<file path="src/rtl/bp_inflight_queue.sv">
// bp_inflight_queue: ordered record of predicted branches between fetch and execute.
// Each resolve pops the oldest entry, trains the predictor one cycle later, and
// raises a redirect when the stored prediction disagrees with the actual outcome.
module bp_inflight_queue #(
   parameter int DEPTH  = 4,
   parameter int META_W = 4
) (
   input  logic                     clk,
   input  logic                     rst,
   input  logic                     load_stall,
   input  logic                     push,
   input  logic [31:0]              push_pc,
   input  logic                     push_pred,
   input  logic [31:0]              push_target,
   input  logic [META_W-1:0]        push_meta,
   output logic                     full,
   output logic [$clog2(DEPTH):0]   count,
   input  logic                     resolve_valid,
   input  logic                     resolve_taken,
   input  logic [31:0]              resolve_target,
   input  logic                     ext_flush,
   output logic                     upd_valid,
   output logic                     upd_taken,
   output logic [31:0]              upd_waddr,
   output logic [META_W-1:0]        upd_meta,
   output logic                     mispredict,
   output logic [31:0]              redirect_pc,
   output logic                     err_overflow,
   output logic                     err_underflow
);

   localparam int PW = $clog2(DEPTH);
   localparam int CW = PW + 1;

   // Sequential fall-through address; wraps modulo 2^32 by width.
   function automatic logic [31:0] f_fallthrough(input logic [31:0] pc);
      return pc + 32'd4;
   endfunction

   // Entry storage (data only, never reset)
   logic [31:0]       r_pc   [DEPTH];
   logic              r_pred [DEPTH];
   logic [31:0]       r_tgt  [DEPTH];
   logic [META_W-1:0] r_meta [DEPTH];

   // Control state
   logic [PW-1:0]     r_rd;
   logic [PW-1:0]     r_wr;
   logic [CW-1:0]     r_count;
   logic              r_err_ovf;
   logic              r_err_udf;

   // Training / redirect response registers
   logic              r_upd_valid_p1;
   logic              r_upd_taken_p1;
   logic [31:0]       r_upd_waddr_p1;
   logic [META_W-1:0] r_upd_meta_p1;
   logic              r_mis_p1;
   logic [31:0]       r_redirect_p1;

   logic              w_empty;
   logic              w_full;
   logic              w_pop;
   logic              w_underflow;
   logic              w_push_req;
   logic              w_push_ok;
   logic              w_overflow;
   logic              w_flush;
   logic              w_mis;
   logic              w_dir_miss;
   logic              w_tgt_miss;
   logic [31:0]       w_head_pc;
   logic              w_head_pred;
   logic [31:0]       w_head_tgt;
   logic [META_W-1:0] w_head_meta;
   logic [31:0]       w_redirect;
   logic [CW-1:0]     w_inc;
   logic [CW-1:0]     w_dec;

   assign w_empty     = (r_count == '0);
   assign w_full      = (r_count == CW'(DEPTH));
   assign w_pop       = resolve_valid & ~load_stall & ~w_empty;
   assign w_underflow = resolve_valid & ~load_stall & w_empty;

   assign w_head_pc   = r_pc[r_rd];
   assign w_head_pred = r_pred[r_rd];
   assign w_head_tgt  = r_tgt[r_rd];
   assign w_head_meta = r_meta[r_rd];

   // A wrong direction, or a correct taken guess to the wrong place, both redirect.
   assign w_dir_miss  = w_head_pred ^ resolve_taken;
   assign w_tgt_miss  = w_head_pred & resolve_taken & (w_head_tgt != resolve_target);
   assign w_mis       = w_pop & (w_dir_miss | w_tgt_miss);
   assign w_redirect  = resolve_taken ? resolve_target : f_fallthrough(w_head_pc);

   // A flush makes any same-cycle push wrong-path: it is dropped silently.
   assign w_flush     = w_mis | (ext_flush & ~load_stall);
   assign w_push_req  = push & ~load_stall;
   assign w_push_ok   = w_push_req & ~w_flush & (~w_full | w_pop);
   assign w_overflow  = w_push_req & ~w_flush & w_full & ~w_pop;

   assign w_inc       = {{(CW-1){1'b0}}, w_push_ok};
   assign w_dec       = {{(CW-1){1'b0}}, w_pop};

   // Write accepted branches into the slot at the write pointer.
   always_ff @(posedge clk) begin
      if (w_push_ok) begin
         r_pc[r_wr]   <= push_pc;
         r_pred[r_wr] <= push_pred;
         r_tgt[r_wr]  <= push_target;
         r_meta[r_wr] <= push_meta;
      end
   end

   // Pointers, occupancy and sticky error flags.
   always_ff @(posedge clk) begin
      if (rst) begin
         r_rd      <= '0;
         r_wr      <= '0;
         r_count   <= '0;
         r_err_ovf <= 1'b0;
         r_err_udf <= 1'b0;
      end else begin
         if (w_flush) begin
            r_rd    <= r_wr;
            r_count <= '0;
         end else begin
            if (w_pop) begin
               r_rd <= r_rd + 1'b1;
            end
            if (w_push_ok) begin
               r_wr <= r_wr + 1'b1;
            end
            r_count <= r_count + w_inc - w_dec;
         end
         if (w_overflow) begin
            r_err_ovf <= 1'b1;
         end
         if (w_underflow) begin
            r_err_udf <= 1'b1;
         end
      end
   end

   // ---- stage boundary: resolve (N) -> training/redirect response (N+1) ----
   always_ff @(posedge clk) begin
      if (rst) begin
         r_upd_valid_p1 <= 1'b0;
         r_upd_taken_p1 <= 1'b0;
         r_upd_waddr_p1 <= '0;
         r_upd_meta_p1  <= '0;
         r_mis_p1       <= 1'b0;
         r_redirect_p1  <= '0;
      end else begin
         r_upd_valid_p1 <= w_pop;
         r_upd_taken_p1 <= w_pop & resolve_taken;
         r_upd_waddr_p1 <= w_pop ? w_head_pc : '0;
         r_upd_meta_p1  <= w_pop ? w_head_meta : '0;
         r_mis_p1       <= w_mis;
         r_redirect_p1  <= w_mis ? w_redirect : '0;
      end
   end

   assign full          = w_full;
   assign count         = r_count;
   assign upd_valid     = r_upd_valid_p1;
   assign upd_taken     = r_upd_taken_p1;
   assign upd_waddr     = r_upd_waddr_p1;
   assign upd_meta      = r_upd_meta_p1;
   assign mispredict    = r_mis_p1;
   assign redirect_pc   = r_redirect_p1;
   assign err_overflow  = r_err_ovf;
   assign err_underflow = r_err_udf;

endmodule

</file>
<file path="config.mk">
export PLATFORM = asap7
export DESIGN_NAME = bp_inflight_queue
export DESIGN_NICKNAME = d
export VERILOG_FILES = /design/src/rtl/bp_inflight_queue.sv
export SDC_FILE = /design/constraint.sdc
export NUM_CORES = 1
export LEC_CHECK = 0
export CAP_MARGIN = 20
export CORE_ASPECT_RATIO = 0.8
export CORE_UTILIZATION = 40
export CORNER = BC
export CTS_BUF_LIST = BUFx4_ASAP7_75t_R BUFx8_ASAP7_75t_R BUFx16f_ASAP7_75t_R
export CTS_CLUSTER_DIAMETER = 40
export DETAILED_ROUTE_END_ITERATION = 8
export DONT_BUFFER_PORTS = 1
export GPL_TIMING_DRIVEN = 0
export PLACE_DENSITY = 0.54
export SLEW_MARGIN = 15
export SYNTH_ARGS = -nofsm -noshare
export SYNTH_HDL_FRONTEND = slang
export SYNTH_SLANG_ARGS = --single-unit
</file>
<file path="constraint.sdc">
# times in ps, capacitances in fF
create_clock -name clk -period 470 [get_ports clk]
set_clock_uncertainty 10 [all_clocks]
set_input_delay 47 -clock clk [delete_from_list [all_inputs] [get_ports clk]]
set_output_delay 47 -clock clk [all_outputs]
set_load 5 [all_outputs]
</file>
* Yosys cells after proc, flatten, opt, wreduce, memory -nomap -nowiden *
Memory sizes are Yosys's and may differ from the RTL's. A register that Yosys moved wholly into a read port is not among the register bits.
Index checks and enable logic that the tools add are counted.

word-level totals
  bits in registers = 76
  bits in writable memories = 276
  input bits = 108
  output and inout bits = 77
  logic and storage cells = 61
  memories = 4

operators by class
  add/subtract/negate cells = 5
  eq/ne operators = 2
  mux-type cells = 11
  bitwise gates (word level) = 23
  reductions and logical operators = 6

memory list
  name    depth  bits a word  rd ports  clocked after Yosys merged registers in  wr ports  line  text
  r_pc    4      32           1         1                                        1         41    logic [31:0] r_pc [DEPTH];
  r_tgt   4      32           1         1                                        1         43    logic [31:0] r_tgt [DEPTH];
  r_meta  4      4            1         1                                        1         44    logic [META_W-1:0] r_meta [DEPTH];
  r_pred  4      1            1         1                                        1         42    logic r_pred [DEPTH];

operators by type and width
  operator               number
  $add 32x3->32 const B  1
  $mux 32                1
  $ne 32x32->1           1
  $mux 2                 8
  $and 1x1->1            13
  $not 1->1              6
  $reduce_or 2->1        3
  $add 2x1->2 const B    2
  $add 3x1->3            1
  $eq 3x3->1 const B     1
  $logic_not 3->1        1
  $or 1x1->1             3
  $sub 3x1->3            1
  $mux 1                 2
  $reduce_and 2->1       1
  $reduce_bool 2->1      1
  $xor 1x1->1            1

* Longest topological paths before layout *
Gate-level depths: netlist of run 1.

  depth after elaboration = 10
  gate-level depth with buffers = 16
  gate-level depth less buffers = 14

* Worst setup path after synthesis of run 1 *
Ideal clock, no wire load.

  path type = reg2reg
  start point = register (tool-made name)
  end point = register r_count[2], in the netlist count[2]
  setup time = 15.4 ps
  data arrival time = 366.3 ps
  setup slack = 78.4 ps
  stages on the path, launching flop included = 17
  clock period less this slack = 391.6 ps
  cells stage by stage = DFFHQNx1 BUFx6f BUFx3 NAND2x1 OA211x2 NOR2x1 XNOR2x2 OR5x1 OR4x1 OA211x2 NOR2x1 AOI21x1 OAI21x1 FAx1 XNOR2x2 XNOR2x2 AND3x1

RTL lines
  element               line  text
  to (signal assigned)  134   r_count <= r_count + w_inc - w_dec;
  to (decl)             49    logic [CW-1:0] r_count;

==> results of run 1 <==
==> layout make-up <==
class / count / share of cell area, %
clock inverter: 10 / 0.458
clock buffer: 26 / 2.45
sequential: 358 / 36.5
multi-input combinational: 1206 / 42.5
timing repair buffer: 271 / 6.90
buffer: 153 / 4.44
tap: 206 / 2.10
inverter: 307 / 4.69
==> registers in the layout, indices dropped and copies added (netlist names), named ones only <==
signal,flops
upd_meta,4
upd_waddr,32
upd_taken,1
upd_valid,1
r_pc,128
count,3
r_pred,4
err_overflow,1
r_tgt,128
r_meta,16
r_wr,2
mispredict,1
r_rd,2
redirect_pc,32
err_underflow,1
==> worst max-delay path: stages, from the launching register on <==
cell      delay, ps
DFFHQNx1         40
INVx1            28
BUFx2            35
OA211x2          35
NOR2x1           14
XNOR2x2          26
OR5x1            32
OR4x1            32
OA211x2          29
NOR2x1           33
AOI21x1          21
OAI21x1          17
FAx1             17
XNOR2x2          25
XNOR2x2          20
AND3x1           18
==> cell usage after synthesis <==
cell	n
XNOR2x1	1
OA21x2	301
BUFx6f	12
OR2x2	14
OA222x2	2
AND2x4	1
OA33x2	1
XOR2x2	20
AO21x1	105
INVx2	1
OR4x1	6
AND5x2	2
FAx1	1
XNOR2x2	19
AND5x1	5
AOI22x1	3
AOI211x1	2
OAI21x1	87
OA22x2	1
AOI21x1	9
OR5x1	1
OA211x2	95
DFFHQNx1	358
AND3x1	56
OA221x2	1
OAI22x1	1
NOR2x1	49
NAND2x1	102
AO22x1	3
BUFx4f	5
NOR2x2	3
AND2x2	68
AND3x4	1
BUFx3	33
INVx1	306
NOR3x1	5
OR3x1	227
XOR2x1	2
NAND3x1	2
AO211x2	3
AND4x1	7
BUFx2	103
==> path summary, 6_finish.rpt <==
check               startpoint      endpoint
hold / removal       ext_flush      count[1]
setup / recovery      register      count[2]
setup reg to reg      register      count[2]
hold reg to reg   r_tgt[3][31]  r_tgt[3][31]
==> layer usage <==
layer,up-vias,share of wire (%),track usage [%]
M1,7276,-,-
M2,11359,42,32.4
M3,1309,44,23.1
M4,182,11,3.91
M5,2,2.8,2.22
M6,0,0.038,0
M7,-,0,0
==> power breakdown <==
group	internal (W)	switching, W
Sequential	0.00153	0.000148
Combinational	0.000714	0.000546
Clock	0.000433	0.000437
==> what timing repair did <==
action                                  4_1_cts  5_1_grt
endpoints found under the setup margin        0        0
endpoints found under the hold margin       318        0
hold buffers                                271        0
==> cells by family after synthesis <==
family / share of synthesized area (%)
and+or+nand+nor: 19.7
xor gates and xnor gates: 2.69
adders and majority gates: 0.0809
DFF: 41.4
buffers and inverters: 10.4
AOI/OAI and AO/OA: 25.8
==> metrics by stage <==
stage | instances | hold slack, ps | instance area [um^2]
2_1_floorplan | 2024 | 23.7 | 252
3_3_place_gp | 2230 | 25.0 | 258
3_5_place_dp | 2230 | 25.3 | 258
4_1_cts | 2537 | 0.454 | 286
5_1_grt | 2537 | 0.807 | 286
6_report | 2537 | 4.97 | 286
==> metrics.txt, run 1 <==
Die Wd=~30 um; Core ar.=a little over 600 um^2; Top Ports=about 190; clock slew at reported path FFs=17 ps; Pwr Density=around 13000 nW/um^2; total number of vias=between 20000 and 25000; Setup WS pre-CTS=21.8 ps; routability cong.=slightly above 0.6; crit end category=register; max-cap viol count=0; Max Buffers Root-to-Sink=3; Cell Rows=about 80; Power Total=~0.0038 W; area occupied by registers=~100 um^2; Setup violations, final=0; Peak VDD IR=around 4400 uV; Startpoint Class=register; die area=roughly 740 um^2; WL M3=3470 um; estimated wirelength of the detail-placed design=about 5700 um; most frequent cells in the layout=BUFx2, DFFHQNx1, INVx1; R2R setup slack=about 19 ps; fraction of layout cells with a size suffix above 1=between 40% and 50%; cells taking the most area after synthesis=DFFHQNx1, OA21x2, OR3x1, INVx1, OA211x2; period utilization=between 90 and 100%; Multi-input gate area=122 um^2; routed wl M4=between 800 and 900 um; first-pass GRT wire length=about 11000 um; Final Core Density=around 46%; vias in the first global route=between 15000 and 20000; TritonRoute pass-1 iters=4; CTS tree=done; Via density=between 7 and 8; HP Class=in -> reg; pin count of the biggest net entering global routing=28; Avg Inst Size Synth=~0.12 um^2; Synth area leader=DFFHQNx1; Layout fillers=about 3400; type of the worst setup path=reg -> reg; crit-path max FO=10; DRC=0; top cell type's share of synthesized area=slightly above 40%; final hold violations=0; # diodes=0; slew of the pin with the lowest slew margin=about 84 ps; setup repair bufs after CTS=0; per-cell routed wire length=between 3 and 4 um; Final #Nets=roughly 2400; Synth Cell Area=about 250 um^2; register area share after synthesis=41.4%; final slew viol count=0; WHS Path Cells=5; Total GRT Usage=12.6%; initial DRC count=between 400 and 500; drt total wl=approximately 8000 um; Area growth, synth to finish=13.5%; H-Tree Depth=1; initial core utilization=between 40% and 50%; Peak Freq=~2200 MHz; post-layout min period=roughly 450 ps; synthesized flop and latch total=around 360; PortBufs=0; PnR worst setup slack=~19 ps; overflow left after global routing=0; commonest non-fill, non-tap cell in the layout=BUFx2; Root Driver=BUFx8; WL M2=between 3000 and 4000 um; RSZ-0062 raised after global routing=false; Worst-Skew Late Latency=between 70 and 80 ps; required time worst endpoint=about 520 ps; synth warn=1; Synth Net Count=2133; Leak=approximately 180 nW; CTS resizes=0; cells after synthesis=2024; Num Clock Sinks=~360; Arr. time, crit path=just over 500 ps; reg2reg path depth=15; chip height=about 24 um; CTS buffer count=20; Setup TNS Final=0 ps; status=finished clean; Netlist cell types=42; Slew Limit Headroom=between 70% and 80%; Routed Antenna Nets=0
(Power assumes the default switching activity.)
==> run 2: changes to the inputs <==
--- a/config.mk
+++ b/config.mk
@@ -14,7 +14,7 @@
 export DETAILED_ROUTE_END_ITERATION = 8
 export DONT_BUFFER_PORTS = 1
 export GPL_TIMING_DRIVEN = 0
-export PLACE_DENSITY = 0.54
+export PLACE_DENSITY = 0.56
 export SLEW_MARGIN = 15
 export SYNTH_ARGS = -nofsm -noshare
 export SYNTH_HDL_FRONTEND = slang
==> constraint.sdc (replaced) <==
# times in ps, capacitances in fF
create_clock -name clk -period 370 [get_ports clk]
set_clock_uncertainty 10 [all_clocks]
set_input_delay 37 -clock clk [delete_from_list [all_inputs] [get_ports clk]]
set_output_delay 37 -clock clk [all_outputs]
set_load 5 [all_outputs]
==> run 2 against run 1 <==
The flow now finishes with violations (setup timing). Combinational power is 28% higher. Critical endpoint is now r_pc[0][4]. Routed wire length is 5.7% higher. Hold slack worse by 3.9 ps. Global-route usage is 0.55 points higher. Design area is 9.6% higher. Count of clock-buffer cells in the layout is 3 higher. First-iteration DRC count is 12% higher. Cell count is 6.9% higher. Non-clock buffer count is 175 higher. Worst setup slack worse by 60 ps. Critical path depth is 1 lower. Sequential share of layout area is 3.2 points lower.
==> metrics.txt, run 2 (synthesis results as in run 1) <==
Hold WS=between 1 and 1.5 ps; Largest regs=r_pc (128), r_tgt (128); overflow left after global routing=0; Setup TNS Final=-7860 ps; CTS tree=done; die area=about 740 um^2; RSZ-0062 raised after global routing=true; Arr. time, crit path=around 460 ps; commonest non-fill, non-tap cell in the layout=BUFx2; routed wl M4=roughly 1100 um; Final Core Density=50.6%; crit-path max FO=10; HP Class=in -> reg; Final #Nets=~2600; post-layout min period=~410 ps; PnR worst setup slack=-41.3 ps; final slew viol count=0; Peak Freq=2430 MHz; TritonRoute pass-1 iters=4; WL M3=between 3000 and 4000 um; per-cell routed wire length=a little over 3 um; Top Ports=185; total number of vias=around 21000; Via density=between 7 and 8; slew of the pin with the lowest slew margin=89.0 ps; Die Wd=about 30 um; Worst-Skew Late Latency=73 ps; Max Buffers Root-to-Sink=3; Slew Limit Headroom=about 72%; Pwr Density=~16000 nW/um^2; required time worst endpoint=422 ps; fraction of layout cells with a size suffix above 1=47.2%; vias in the first global route=18286; first-pass GRT wire length=11600 um; Num Clock Sinks=358; type of the worst setup path=reg -> reg; clock slew at reported path FFs=18 ps; estimated wirelength of the detail-placed design=roughly 5700 um; drt total wl=8420 um; DRC=0; Total GRT Usage=13.2%; Core ar.=roughly 620 um^2; chip height=roughly 24 um; initial DRC count=487; Routed Antenna Nets=0; pin count of the biggest net entering global routing=26; Area growth, synth to finish=24.4%; Cell Rows=a little over 80; status=finished with violations; crit end category=register; routability cong.=between 0.6 and 0.7; H-Tree Depth=1; final hold violations=0; area occupied by registers=104 um^2; Peak VDD IR=around 5700 uV; Layout fillers=3303; WL M2=approximately 3300 um; PortBufs=0; # diodes=0; period utilization=111%; Leak=roughly 230 nW; Setup violations, final=approximately 290; Root Driver=BUFx8; initial core utilization=40.7%; failing checks=setup timing; Startpoint Class=register; Multi-input gate area=123 um^2; max-cap viol count=0; most frequent cells in the layout=BUFx2, DFFHQNx1, INVx1; CTS buffer count=20
==> run 2: report_power, final <==
part / total [W] / switching, W / internal (W)
Sequential: 0.00214 / 0.000189 / 0.00195
Clock: 0.00116 / 0.000553 / 0.000610
Combinational: 0.00161 / 0.000703 / 0.000910
Total: 0.00491 / 0.00145 / 0.00347
==> run 2: metrics by stage <==
step | std cells | cell area [um^2] | power (W) | worst slack (ps)
floorplan | 2024 | 252 | 0.00343 | -8.97
detailed placement | 2230 | 258 | 0.00360 | -64.7
global placement | 2230 | 258 | 0.00359 | -66.5
global route | 2712 | 314 | 0.00502 | -43.4
finish | 2712 | 314 | 0.00491 | -41.3
CTS | 2672 | 306 | 0.00487 | -31.7
==> run 2: area by class of cell <==
type                    instances  area share (%)
multi-input cells            1207            39.0
flip-flops and latches        358            33.3
repair buffers                452            12.4
plain buffers                 147            6.28
inverters                     307            4.29
clock buffers                  29            2.52
well taps                     206            1.91
clock inverters                 6           0.260
==> run 2: worst paths after layout <==
| check | depth (start not counted) | slack (ps) | from | to |
|---|---|---|---|---|
| setup reg to reg | 14 | -41 | register | r_pc[0][4] |
| hold / removal | 4 | 1 | push_pc[30] | r_pc[1][30] |
| hold reg to reg | 1 | 25 | r_tgt[2][31] | r_tgt[2][31] |
| setup / recovery | 14 | -41 | register | r_pc[0][4] |
==> run 2: timing repair <==
item                                    in CTS  in global routing
endpoints found under the setup margin     302                301
setup buffers                               32                 28
gates resized for setup                    186                105
hold endpoints to repair                   321                 10
pin swaps                                   47                 34
gates cloned                                22                 11
hold buffers                               355                  5
==> run 2: per-layer routing <==
layer  global-route usage (%)  up-vias  share of wire (%)
M1                          -     7630                  -
M4                       5.21      190                 14
M5                       2.23        8                2.8
M7                          0        -                  0
M6                          0        0              0.024
M3                       24.8     1651                 44
M2                       32.1    11691                 39
==> run 2: critical path: stages (launching register included) <==
cell	delay (ps)
DFFHQNx2	53
BUFx6f	21
BUFx4f	17
OA211x2	32
NOR2x2	11
XNOR2x2	25
OR5x1	31
OR4x1	28
OA211x2	31
OR4x1	31
BUFx6f	17
NOR2x2	19
BUFx6f	22
BUFx6f	15
OA21x2	17
==> run 3: changes to the inputs <==
--- a/config.mk
+++ b/config.mk
@@ -14,7 +14,7 @@
 export DETAILED_ROUTE_END_ITERATION = 8
 export DONT_BUFFER_PORTS = 1
 export GPL_TIMING_DRIVEN = 0
-export PLACE_DENSITY = 0.56
+export PLACE_DENSITY_LB_ADDON = 0.2
 export SLEW_MARGIN = 15
 export SYNTH_ARGS = -nofsm -noshare
 export SYNTH_HDL_FRONTEND = slang
==> run 3 against run 2 <==
Routed wire length shrank 3.0%. Design area shrank 1.5%. Largest power group unchanged. Via count shrank 0.76%. The flow still finishes with violations (setup timing). Cell count shrank 0.96%. Sequential share of layout area grew 0.52 points.
==> metrics.txt, run 3 (synthesis results as in run 1) <==
status=finished with violations; failing checks=setup timing; clock slew at reported path FFs=14 ps; Worst-Skew Late Latency=71 ps; Hold WS=approximately 1.2 ps; Routed Antenna Nets=0; Switching Fraction=between 20% and 30%; period utilization=109%; final hold violations=0; commonest non-fill, non-tap cell in the layout=BUFx2; Num Clock Sinks=358; Net Switching=approximately 0.0014 W; Placement Cell Area=approximately 260 um^2; Arr. time, crit path=between 400 and 500 ps; pin count of the biggest net entering global routing=26; Slew Limit Headroom=70.2%; Leak=about 220 nW; initial DRC count=between 400 and 500; first-pass GRT wire length=about 11000 um; Top Ports=185; hold endpoint=redirect_pc[6]; Die Wd=30.1 um; Peak Freq=around 2500 MHz; Clk pwr share=a little under a quarter; Pwr Density=15700 nW/um^2; # diodes=0; RSZ-0062 raised after global routing=true; Setup violations, final=roughly 290; Total GRT Usage=roughly an eighth; sequential power share=44.2%; overflow left after global routing=0; Setup TNS Final=-6393 ps; Power Total=0.00484 W; slew of the pin with the lowest slew margin=roughly 95 ps; Core ar.=620 um^2; TritonRoute pass-1 iters=4; Final Core Density=49.8%; WHS Path Cells=4; PnR worst setup slack=-34.1 ps; Final #Nets=about 2600; type of the worst setup path=reg -> reg; Cell Rows=a little over 80; max-cap viol count=0; DRC=0; initial core utilization=between 40% and 50%; Max Buffers Root-to-Sink=3; R2R setup slack=-34 ps; required time worst endpoint=between 400 and 500 ps; CTS tree=done; Largest regs=r_pc (128), r_tgt (128); per-cell routed wire length=roughly 3.0 um; post-layout min period=around 400 ps; Root Driver=BUFx8; routability cong.=between 0.6 and 0.7; Peak VDD IR=just under 7000 uV; H-Tree Depth=1; fin area=about 310 um^2; vias in the first global route=17949; Pint=0.00342 W; FF-to-FF End=r_tgt[0][1]; Logic pwr share=roughly a third; Hold Crit Start=resolve_target[6]; crit-path max FO=10; final slew viol count=0; Via density=~7.8; HP Class=in -> reg; Layout fillers=approximately 3300; chip height=around 24 um; Startpoint Class=register; crit end category=register; PortBufs=0; CTS buffer count=20; estimated wirelength of the detail-placed design=about 5600 um; Area growth, synth to finish=22.5%; die area=~740 um^2; fraction of layout cells with a size suffix above 1=between 40 and 50%; most frequent cells in the layout=BUFx2, DFFHQNx1, INVx1; reg2reg path depth=14; drt total wl=just over 8000 um; total number of vias=around 21000
==> run 3: worst max-delay path by stage <==
stage | to | slack [ps]
global placement | r_tgt[0][16] | -63
global route | r_tgt[0][1] | -39
CTS | redirect_pc[31] | -27
finish | r_tgt[0][1] | -34
detailed placement | count[2] | -64
floorplan | count[2] | -9
==> run 3: worst max-delay path: stages, from the launching register on <==
cell      delay (ps)
DFFHQNx2          53
BUFx6f            21
BUFx6f            18
OA211x2           29
NOR2x2             9
XNOR2x2           25
OR5x1             34
OR4x1             27
OA211x2           30
OR4x1             31
BUFx6f            17
NOR2x2            20
BUFx3             20
BUFx6f            15
OA21x2            17
==> run 3: metrics by stage <==
stage	setup slack [ps]	instances
finish	-34.1	2686
global route	-38.9	2686
CTS	-27.3	2627
detailed placement	-64.3	2230
global placement	-62.9	2230
floorplan	-8.97	2024
==> run 3: power groups by stage <==
stage	registers [W]	clock network (W)	logic [W]
2_1_floorplan	0.00217	0	0.00126
3_3_place_gp	0.00218	0	0.00140
3_5_place_dp	0.00219	0	0.00141
4_1_cts	0.00214	0.00110	0.00154
5_1_grt	0.00215	0.00114	0.00165
6_report	0.00214	0.00110	0.00160
==> run 3: final cells by class <==
cell class                 count  area, um^2  area share (%)
multi-input combinational   1207         122            39.6
sequential                   358         104            33.8
timing repair buffer         426        35.5            11.5
buffer                       150        19.2            6.20
inverter                     307        13.5            4.36
clock buffer                  27        7.35            2.38
tap                          206        6.01            1.94
clock inverter                 5       0.656           0.212
==> run 3: metal layers <==
metal  GRT usage, %  vias to the layer above  wire length (um)
M1                -                     7580                 -
M2             31.2                    11568              3240
M7                0                        -                 0
M6                0                        0                 0
M3             23.9                     1668              3630
M5             2.66                        0               258
M4             3.70                      193              1040
==> run 3: timing repair <==
action,CTS,global route
gates cloned,1,19
endpoints found under the hold margin,321,7
hold buffers,351,5
resized for setup,84,157
endpoints found under the setup margin,297,300
setup buffers,14,37
pin swaps,7,19
